--- src/rtl/multicycle_control_fsm.sv ---
// Multi-cycle RV32I sequencing controller: steps each instruction through
// fetch/decode/execute/memory/writeback over a single shared memory port,
// drives datapath selects and write enables, and keeps perf counters.
module multicycle_control_fsm #(
    parameter int unsigned CNT_W   = 32,
    parameter int unsigned TIMEOUT = 16
) (
    input  logic             clk,
    input  logic             rst,
    input  logic [6:0]       opcode,
    input  logic             zero,
    input  logic             mem_ready,
    output logic             pc_en,
    output logic             ir_write,
    output logic             oldpc_write,
    output logic             i_or_d,
    output logic             mem_read,
    output logic             mem_write,
    output logic             reg_write,
    output logic             mem_to_reg,
    output logic [1:0]       alu_src_a,
    output logic [1:0]       alu_src_b,
    output logic [1:0]       alu_op,
    output logic             pc_source,
    output logic             instr_done,
    output logic             illegal_instr,
    output logic             mem_fault,
    output logic [3:0]       state,
    output logic [CNT_W-1:0] instret,
    output logic [CNT_W-1:0] cycles
);

    localparam int unsigned TMR_W = (TIMEOUT < 2) ? 1 : $clog2(TIMEOUT + 1);

    localparam logic [6:0] OP_R      = 7'b0110011;
    localparam logic [6:0] OP_I      = 7'b0010011;
    localparam logic [6:0] OP_LOAD   = 7'b0000011;
    localparam logic [6:0] OP_STORE  = 7'b0100011;
    localparam logic [6:0] OP_BRANCH = 7'b1100011;

    typedef enum logic [3:0] {
        S_FETCH    = 4'd0,
        S_DECODE   = 4'd1,
        S_EXEC_R   = 4'd2,
        S_EXEC_I   = 4'd3,
        S_MEM_ADDR = 4'd4,
        S_MEM_RD   = 4'd5,
        S_MEM_WR   = 4'd6,
        S_WB_ALU   = 4'd7,
        S_WB_MEM   = 4'd8,
        S_BRANCH   = 4'd9
    } state_t;

    state_t           state_q;
    state_t           state_d;
    logic [TMR_W-1:0] timer_q;
    logic [CNT_W-1:0] instret_q;
    logic [CNT_W-1:0] cycles_q;
    logic             waiting_c;
    logic             timeout_c;
    logic             pc_write;
    logic             pc_write_cond;

    // States that hold a memory access open while waiting for mem_ready
    assign waiting_c = (state_q == S_FETCH) || (state_q == S_MEM_RD) || (state_q == S_MEM_WR);

    // Access has already waited TIMEOUT cycles and is still not ready
    assign timeout_c = (TIMEOUT != 0) && waiting_c && !mem_ready
                       && (timer_q == TMR_W'(TIMEOUT));

    // State register
    always_ff @(posedge clk) begin
        if (rst) begin
            state_q <= S_FETCH;
        end else begin
            state_q <= state_d;
        end
    end

    // Memory wait timer: counts consecutive stalled cycles of one access
    always_ff @(posedge clk) begin
        if (rst || timeout_c || !waiting_c || mem_ready || (TIMEOUT == 0)) begin
            timer_q <= '0;
        end else begin
            timer_q <= timer_q + TMR_W'(1);
        end
    end

    // Cycle and retired-instruction counters, wrapping
    always_ff @(posedge clk) begin
        if (rst) begin
            cycles_q  <= '0;
            instret_q <= '0;
        end else begin
            cycles_q  <= cycles_q + CNT_W'(1);
            instret_q <= instret_q + CNT_W'(instr_done);
        end
    end

    // Next-state selection
    always_comb begin
        state_d = state_q;
        case (state_q)
            S_FETCH: begin
                if (mem_ready) state_d = S_DECODE;
            end
            S_DECODE: begin
                case (opcode)
                    OP_R:              state_d = S_EXEC_R;
                    OP_I:              state_d = S_EXEC_I;
                    OP_LOAD, OP_STORE: state_d = S_MEM_ADDR;
                    OP_BRANCH:         state_d = S_BRANCH;
                    default:           state_d = S_FETCH;
                endcase
            end
            S_EXEC_R, S_EXEC_I: state_d = S_WB_ALU;
            S_MEM_ADDR: state_d = (opcode == OP_LOAD) ? S_MEM_RD : S_MEM_WR;
            S_MEM_RD: begin
                if (mem_ready)      state_d = S_WB_MEM;
                else if (timeout_c) state_d = S_FETCH;
            end
            S_MEM_WR: begin
                if (mem_ready || timeout_c) state_d = S_FETCH;
            end
            S_WB_ALU, S_WB_MEM, S_BRANCH: state_d = S_FETCH;
            default: state_d = S_FETCH;
        endcase
    end

    // Moore output decode; fetch loads are qualified by mem_ready, all gated by rst
    always_comb begin
        pc_write      = 1'b0;
        pc_write_cond = 1'b0;
        ir_write      = 1'b0;
        oldpc_write   = 1'b0;
        i_or_d        = 1'b0;
        mem_read      = 1'b0;
        mem_write     = 1'b0;
        reg_write     = 1'b0;
        mem_to_reg    = 1'b0;
        alu_src_a     = 2'b00;
        alu_src_b     = 2'b00;
        alu_op        = 2'b00;
        pc_source     = 1'b0;
        instr_done    = 1'b0;
        illegal_instr = 1'b0;
        mem_fault     = 1'b0;
        if (!rst) begin
            mem_fault = timeout_c;
            case (state_q)
                S_FETCH: begin
                    mem_read    = 1'b1;
                    alu_src_b   = 2'b01;
                    ir_write    = mem_ready;
                    oldpc_write = mem_ready;
                    pc_write    = mem_ready;
                end
                S_DECODE: begin
                    alu_src_a = 2'b10;
                    alu_src_b = 2'b10;
                    illegal_instr = !((opcode == OP_R) || (opcode == OP_I) ||
                                      (opcode == OP_LOAD) || (opcode == OP_STORE) ||
                                      (opcode == OP_BRANCH));
                end
                S_EXEC_R: begin
                    alu_src_a = 2'b01;
                    alu_op    = 2'b10;
                end
                S_EXEC_I: begin
                    alu_src_a = 2'b01;
                    alu_src_b = 2'b10;
                    alu_op    = 2'b11;
                end
                S_MEM_ADDR: begin
                    alu_src_a = 2'b01;
                    alu_src_b = 2'b10;
                end
                S_MEM_RD: begin
                    mem_read = 1'b1;
                    i_or_d   = 1'b1;
                end
                S_MEM_WR: begin
                    mem_write  = 1'b1;
                    i_or_d     = 1'b1;
                    instr_done = mem_ready;
                end
                S_WB_ALU: begin
                    reg_write  = 1'b1;
                    instr_done = 1'b1;
                end
                S_WB_MEM: begin
                    reg_write  = 1'b1;
                    mem_to_reg = 1'b1;
                    instr_done = 1'b1;
                end
                S_BRANCH: begin
                    alu_src_a     = 2'b01;
                    alu_op        = 2'b01;
                    pc_write_cond = 1'b1;
                    pc_source     = 1'b1;
                    instr_done    = 1'b1;
                end
                default: mem_fault = 1'b0;
            endcase
        end
        pc_en = pc_write | (pc_write_cond & zero);
    end

    // Debug and counter views read as zero while reset is held
    assign state   = rst ? 4'd0 : state_q;
    assign instret = rst ? '0 : instret_q;
    assign cycles  = rst ? '0 : cycles_q;

endmodule
--- config.mk ---
export PLATFORM = asap7
export DESIGN_NAME = multicycle_control_fsm
export DESIGN_NICKNAME = d
export VERILOG_FILES = /design/src/rtl/multicycle_control_fsm.sv
export SDC_FILE = /design/constraint.sdc
export NUM_CORES = 1
export LEC_CHECK = 0
export BUFFER_PORTS_ARGS = -buffer_cell BUFx2_ASAP7_75t_R
export CORE_UTILIZATION = 45
export CORNER = TC
export CTS_CLUSTER_SIZE = 30
export DETAILED_ROUTE_END_ITERATION = 10
export PLACE_DENSITY_LB_ADDON = 0.12
export SYNTH_ARGS = -nofsm -noshare
export SYNTH_HDL_FRONTEND = slang
export SYNTH_SLANG_ARGS = --single-unit
--- constraint.sdc ---
# times in ps, capacitances in fF
create_clock -name clk -period 385 [get_ports clk]
set_input_delay 77 -clock clk [delete_from_list [all_inputs] [get_ports clk]]
set_output_delay 77 -clock clk [all_outputs]
set_load 1 [all_outputs]
## Word level (Yosys, flattened, before mapping)

Cells that the tools add are included.

| storage, ports and cells | value |
|---|---|
| register bits after elaboration | 73 |
| output and inout bits | 86 |
| word-level logic and storage cells | 89 |

| operators by class | value |
|---|---|
| add/sub/neg operators | 3 |
| equality and inequality tests | 18 |
| mux-type cells | 36 |
| bitwise gates (word level) | 2 |
| reduce and logical (&&, ||, !) cells | 26 |

Operator list:

| operator | count |
|---|---|
| two-way mux 32 bit | 2 |
| adder 32 x 1 -> 32 bit | 1 |
| adder 32 x 1 -> 32 bit (second input constant) | 1 |
| one-hot mux 4 bit (6 select lines) | 1 |
| two-way mux 4 bit | 5 |
| two-way mux 1 bit | 19 |
| == test 4 x 3 -> 1 bit (second input constant) | 4 |
| one-hot mux 4 bit (4 select lines) | 1 |
| == test 7 x 6 -> 1 bit (second input constant) | 2 |
| logical OR 1 bit | 10 |
| OR reduction 10 bit | 1 |
| OR reduction 2 bit | 5 |
| == test 4 x 2 -> 1 bit (second input constant) | 2 |
| == test 4 bit (second input constant) | 2 |
| two-way mux 2 bit | 4 |
| one-hot mux 2 bit (2 select lines) | 2 |
| == test 7 x 2 -> 1 bit (second input constant) | 1 |
| == test 7 x 5 -> 1 bit (second input constant) | 1 |
| == test 7 bit (second input constant) | 1 |
| one-hot mux 2 bit (3 select lines) | 1 |
| OR reduction 3 bit | 2 |
| adder 5 x 1 -> 5 bit (second input constant) | 1 |
| == test 5 bit (second input constant) | 1 |
| == test 4 x 1 -> 1 bit (second input constant) | 1 |
| other kinds (11) | 14 |

## Depth between registers and ports, before layout

| logic depth | value |
|---|---|
| depth in word-level cells | 8 |
| depth in mapped cells | 7 |
| depth with buffers taken out | 6 |

## Least setup slack after synthesis

No wires, ideal clock.

| timing | value |
|---|---|
| path kind | register to register |
| start point | register cycles_q[0] |
| end point | register cycles_q[22] |
| arrival | 314.5 ps |
| required time | 367.8 ps |
| setup slack | 53.4 ps |
| stages on the path, launching flop included | 8 |
| period minus slack after synthesis | 331.6 ps |
| cells stage by stage | DFFHQNx1 > OR4x1 > OR2x2 > OR4x1 > BUFx6f > OR3x1 > XOR2x2 > AND2x2 |

| between the ends | value |
|---|---|
| cells in the longest elaborated chain, start to end | 1 |

Ends and longest elaborated chain:

| element | RTL line | text |
|---|---|---|
| start, declared | 58 | `logic [CNT_W-1:0] cycles_q;` |
| start signal, assigned | 95 | `cycles_q <= cycles_q + CNT_W'(1);` |
| adder 32 x 1 -> 32 bit | 95 |  |

Every way passes these cells.
A chain may end at the register's enable or synchronous reset.

## Worst setup path after layout

| timing | value |
|---|---|
| start point | register state_q[2] |
| end point | output port mem_fault |

| between the ends | value |
|---|---|
| cells in the longest elaborated chain, start to end | 7 |

Ends and longest elaborated chain:

| element | RTL line | text |
|---|---|---|
| start, declared | 54 | `state_t state_q;` |
| start signal, assigned | 76 | `state_q <= state_d;` |
| == test 4 x 3 -> 1 bit / zero test 4 bit (equally long branches) | 65, 150 |  |
| logical OR 1 bit (2 in series) | 65 | `assign waiting_c = (state_q == S_FETCH) \|\| (state_q == S_MEM_RD) \|\| (state_q == S_MEM_WR);` |
| logical AND 1 bit | 68 | `assign timeout_c = (TIMEOUT != 0) && waiting_c && !mem_ready` |
| logical AND 1 bit | 69 | `&& (timer_q == TMR_W'(TIMEOUT));` |
| two-way mux 1 bit (*) | 150 | `case (state_q)` |
| two-way mux 1 bit (*) | 148 | `if (!rst) begin` |
| end, declared | 27 | `output logic mem_fault,` |

Mark *: on every way between the ends. The rest lies on a longest branch, timed or not.

==> impl_metrics.sql <==
INSERT INTO impl_metrics (metric_group, metric, value, unit) VALUES
('run_status', 'outcome', 'complete, no violations', ''),
('finish', 'diodes', '0', ''),
('min_path', 'holdCritPathClass', 'in -> reg', ''),
('logic_synthesis', 'synth-seq-area-share', '0.3501', ''),
('worst_setup_path', 'rr_startpoint', 'cycles_q[15]$_SDFF_PP0_', ''),
('grt', 'busiest_metal_layer_after_global_routing', 'M2', ''),
('drt', 'wl_per_cell', '1.793', 'um'),
('worst_setup_path', 'crit_end', 'mem_fault', ''),
('floorplanning', 'die_width', '13.62', 'um'),
('grt', 'grt-ovfl-total', '0', ''),
('timing', 'post-route-period-util', '0.9635', ''),
('clock_tree', 'cts_max_level', '3', ''),
('floorplanning', 'initial_core_util', '0.4640', ''),
('finish', 'fillers', '751', ''),
('placement', 'place.detailed.instances', '645', ''),
('grt', 'first_global_vias', '4224', ''),
('drt', 'route.layer.m2.wl', '480', 'um'),
('worst_setup_path', 'r2r_setup_slack', '32', 'ps'),
('timing', 'unrepaired_setup_endpoints_after_global_routing', 'no', ''),
('timing', 'fin_crit', '371.0', 'ps'),
('timing', 'setup_clock_skew_after_layout', '3.595', 'ps'),
('logic_synthesis', 'ys_top_cells_by_area', 'DFFHQNx1, NOR2x1, XOR2x2, AND2x2, AND3x1', ''),
('worst_setup_path', 'worstPathMaxFanout', '12', ''),
('timing', 'fmax', '2696', 'MHz'),
('logic_synthesis', 'syn_nets', '492', ''),
('clock_tree', 'cts_root_buf', 'BUFx4', ''),
('timing', 'timing.max_slew.rel_slack', '0.4043', ''),
('drt', 'num_vias', '4473', ''),
('clock_tree', 'numCtsBuffers', '9', ''),
('logic_synthesis', 'post_synth_num_cell_types', '27', ''),
('logic_synthesis', 'syn_area', '60.80', 'um2'),
('timing', 'setup_violations', '0', ''),
('logic_synthesis', 'post_synth.cell_area_avg', '0.1264', 'um2'),
('drt', 'drt-pass1-iter-count', '2', ''),
('job', 'timing.max_cap.violations', '0', ''),
('logic_synthesis', 'largest_family_of_logic_cells_by_synthesized_area', 'simple AND/OR/NAND/NOR gates', ''),
('worst_setup_path', 'regToRegEndpoint', 'cycles_q[31]$_SDFF_PP0_', ''),
('grt', 'global_route_wire_length_before_repair', '1908', 'um'),
('floorplanning', 'die_footprint', '185.6', 'um2'),
('logic_synthesis', 'xor_xnor_share_of_the_synthesized_area', '0.08441', ''),
('placement', 'post-dp-hpwl', '881.9', 'um'),
('placement', 'placed_cell_area', '69.27', 'um2'),
('logic_synthesis', 'synth-seq-cells', '73', ''),
('floorplanning', 'count_of_pins_on_the_block_boundary', '97', ''),
('logic_synthesis', 'synth_cells', '481', ''),
('finish', 'syn_to_final_growth', '16.91', '%'),
('clock_tree', 'clk-insertion-delay-late', '63', 'ps'),
('grt', 'globalRoutem4Util', '0.03717', ''),
('finish', 'layout.cells.most_common', 'BUFx2', ''),
('drt', 'route.final.wire_length', '1187', 'um'),
('grt', 'grt_use_m2', '0.1749', ''),
('timing', 'drv_slew', '0', ''),
('placement', 'gp_routability_congestion', '0.5485', ''),
('power', 'p_total', '0.0004204', 'W'),
('logic_synthesis', 'synth_compound_area_frac', '0.09664', ''),
('worst_setup_path', 'critPathKind', 'reg -> out', ''),
('finish', 'fraction_of_layout_cells_with_a_size_suffix_above_1', '0.3962', ''),
('power', 'leakage', '69.27', 'nW'),
('logic_synthesis', 'yosys_warnings', '1', ''),
('logic_synthesis', 'synth_simple_gate_area_frac', '0.4240', ''),
('drt', 'detail_route.vias_per_cell', '6.757', ''),
('finish', 'final_net_count', '584', ''),
('worst_setup_path', 'cp.required', '308', 'ps'),
('worst_setup_path', 'crit_path_start_kind', 'register', ''),
('power', 'power_per_cell_area', '5915', 'nW/um2'),
('grt', 'grtUsagem3', '0.1464', ''),
('finish', 'postLayoutCellArea', '71.08', 'um2'),
('clock_tree', 'clockBufferDepth', '2', ''),
('worst_setup_path', 'crit_path_end_kind', 'output pin', ''),
('worst_setup_path', 'reg2regPathDepth', '6', ''),
('timing', 'slew_at_the_pin_with_the_worst_max_slew_slack', '190.6', 'ps');
-- critical path: stages (launching register included) --
cell	delay, ps
DFFHQNx1	63
BUFx6f	30
OR3x1	39
OAI21x1	11
AND4x2	45
AND2x2	24
BUFx2	18
-- state kept, by name, indices dropped and copies added, names as in the netlist --
register,flops
timer_q,5
cycles_q,32
state_q,4
instret_q,32
-- through the flow --
step	hold WS, ps	setup WS, ps	util
global placement	58.95	37.87	0.5286
CTS	50.57	2.143	0.5418
detailed placement	58.22	32.92	0.5286
floorplan	56.22	53.38	-
global route	48.90	0.9193	0.5424
finish	53.27	14.05	0.5424
-- how the worst min path moves through the flow --
stage | from | endpoint | cells after the start
after floorplan | cycles_q[24]$_SDFF_PP0_ | cycles_q[24]$_SDFF_PP0_ | 1
after global routing | mem_ready | state_q[3]$_SDFFE_PP0P_ | 3
final | mem_ready | state_q[3]$_SDFFE_PP0P_ | 3
after CTS | mem_ready | state_q[3]$_SDFFE_PP0P_ | 3
after detailed placement | cycles_q[24]$_SDFF_PP0_ | cycles_q[24]$_SDFF_PP0_ | 1
after global placement | cycles_q[24]$_SDFF_PP0_ | cycles_q[24]$_SDFF_PP0_ | 1
-- cell families after synthesis --
kind of cell	Yosys count
DFF	73
xor gates and xnor gates	32
AOI/OAI and AO/OA	51
and+or+nand+nor	283
buffers and inverters	42
-- timing repair --
item / in CTS / in global routing
pin swaps: 0 / 0
gates resized for setup: 0 / 3
hold buffers: 0 / 0
setup buffers: 1 / 0
cloned: 0 / 0
setup endpoints to repair: 1 / 1
-- area by class of cell --
| type | instances | area, um2 | share of cell area |
|---|---|---|---|
| clock inverters | 1 | 0.07290 | 0.001026 |
| flip-flops and latches | 73 | 21.29 | 0.2995 |
| multi-input cells | 366 | 36.80 | 0.5177 |
| inverters | 14 | 0.6269 | 0.008821 |
| repair buffers | 109 | 8.267 | 0.1163 |
| well taps | 84 | 2.449 | 0.03446 |
| clock buffers | 15 | 1.575 | 0.02215 |
-- synth_stat cells, drive strengths merged --
| master | number |
|---|---|
| OR4 | 23 |
| AO21 | 12 |
| AND3 | 41 |
| NOR3 | 3 |
| XOR2 | 23 |
| AOI211 | 2 |
| AND2 | 39 |
| OA22 | 1 |
| XNOR2 | 9 |
| OR5 | 7 |
| NOR2 | 83 |
| OAI21 | 17 |
| BUF | 28 |
| OA21 | 7 |
| AND5 | 3 |
| INV | 14 |
| AO211 | 2 |
| AND4 | 9 |
| OR3 | 38 |
| AOI21 | 5 |
| DFFHQN | 73 |
| NAND2 | 24 |
| OR2 | 13 |
| OA211 | 5 |
-- metal layers --
| metal | up-vias | share of wire |
|---|---|---|
| M1 | 1825 | - |
| M2 | 2365 | 0.40 |
| M3 | 223 | 0.45 |
| M4 | 60 | 0.10 |
| M5 | 0 | 0.042 |
| M6 | 0 | 0 |
| M7 | - | 0 |
-- where the power goes --
part / internal, W / switching [W] / leakage (nW)
clock: 0.0000690 / 0.0000766 / 1.90
sequential: 0.000226 / 0.00000243 / 16.0
combinational: 0.0000199 / 0.0000262 / 51.4
total: 0.000315 / 0.000105 / 69.3
(Power assumes the default switching activity.)
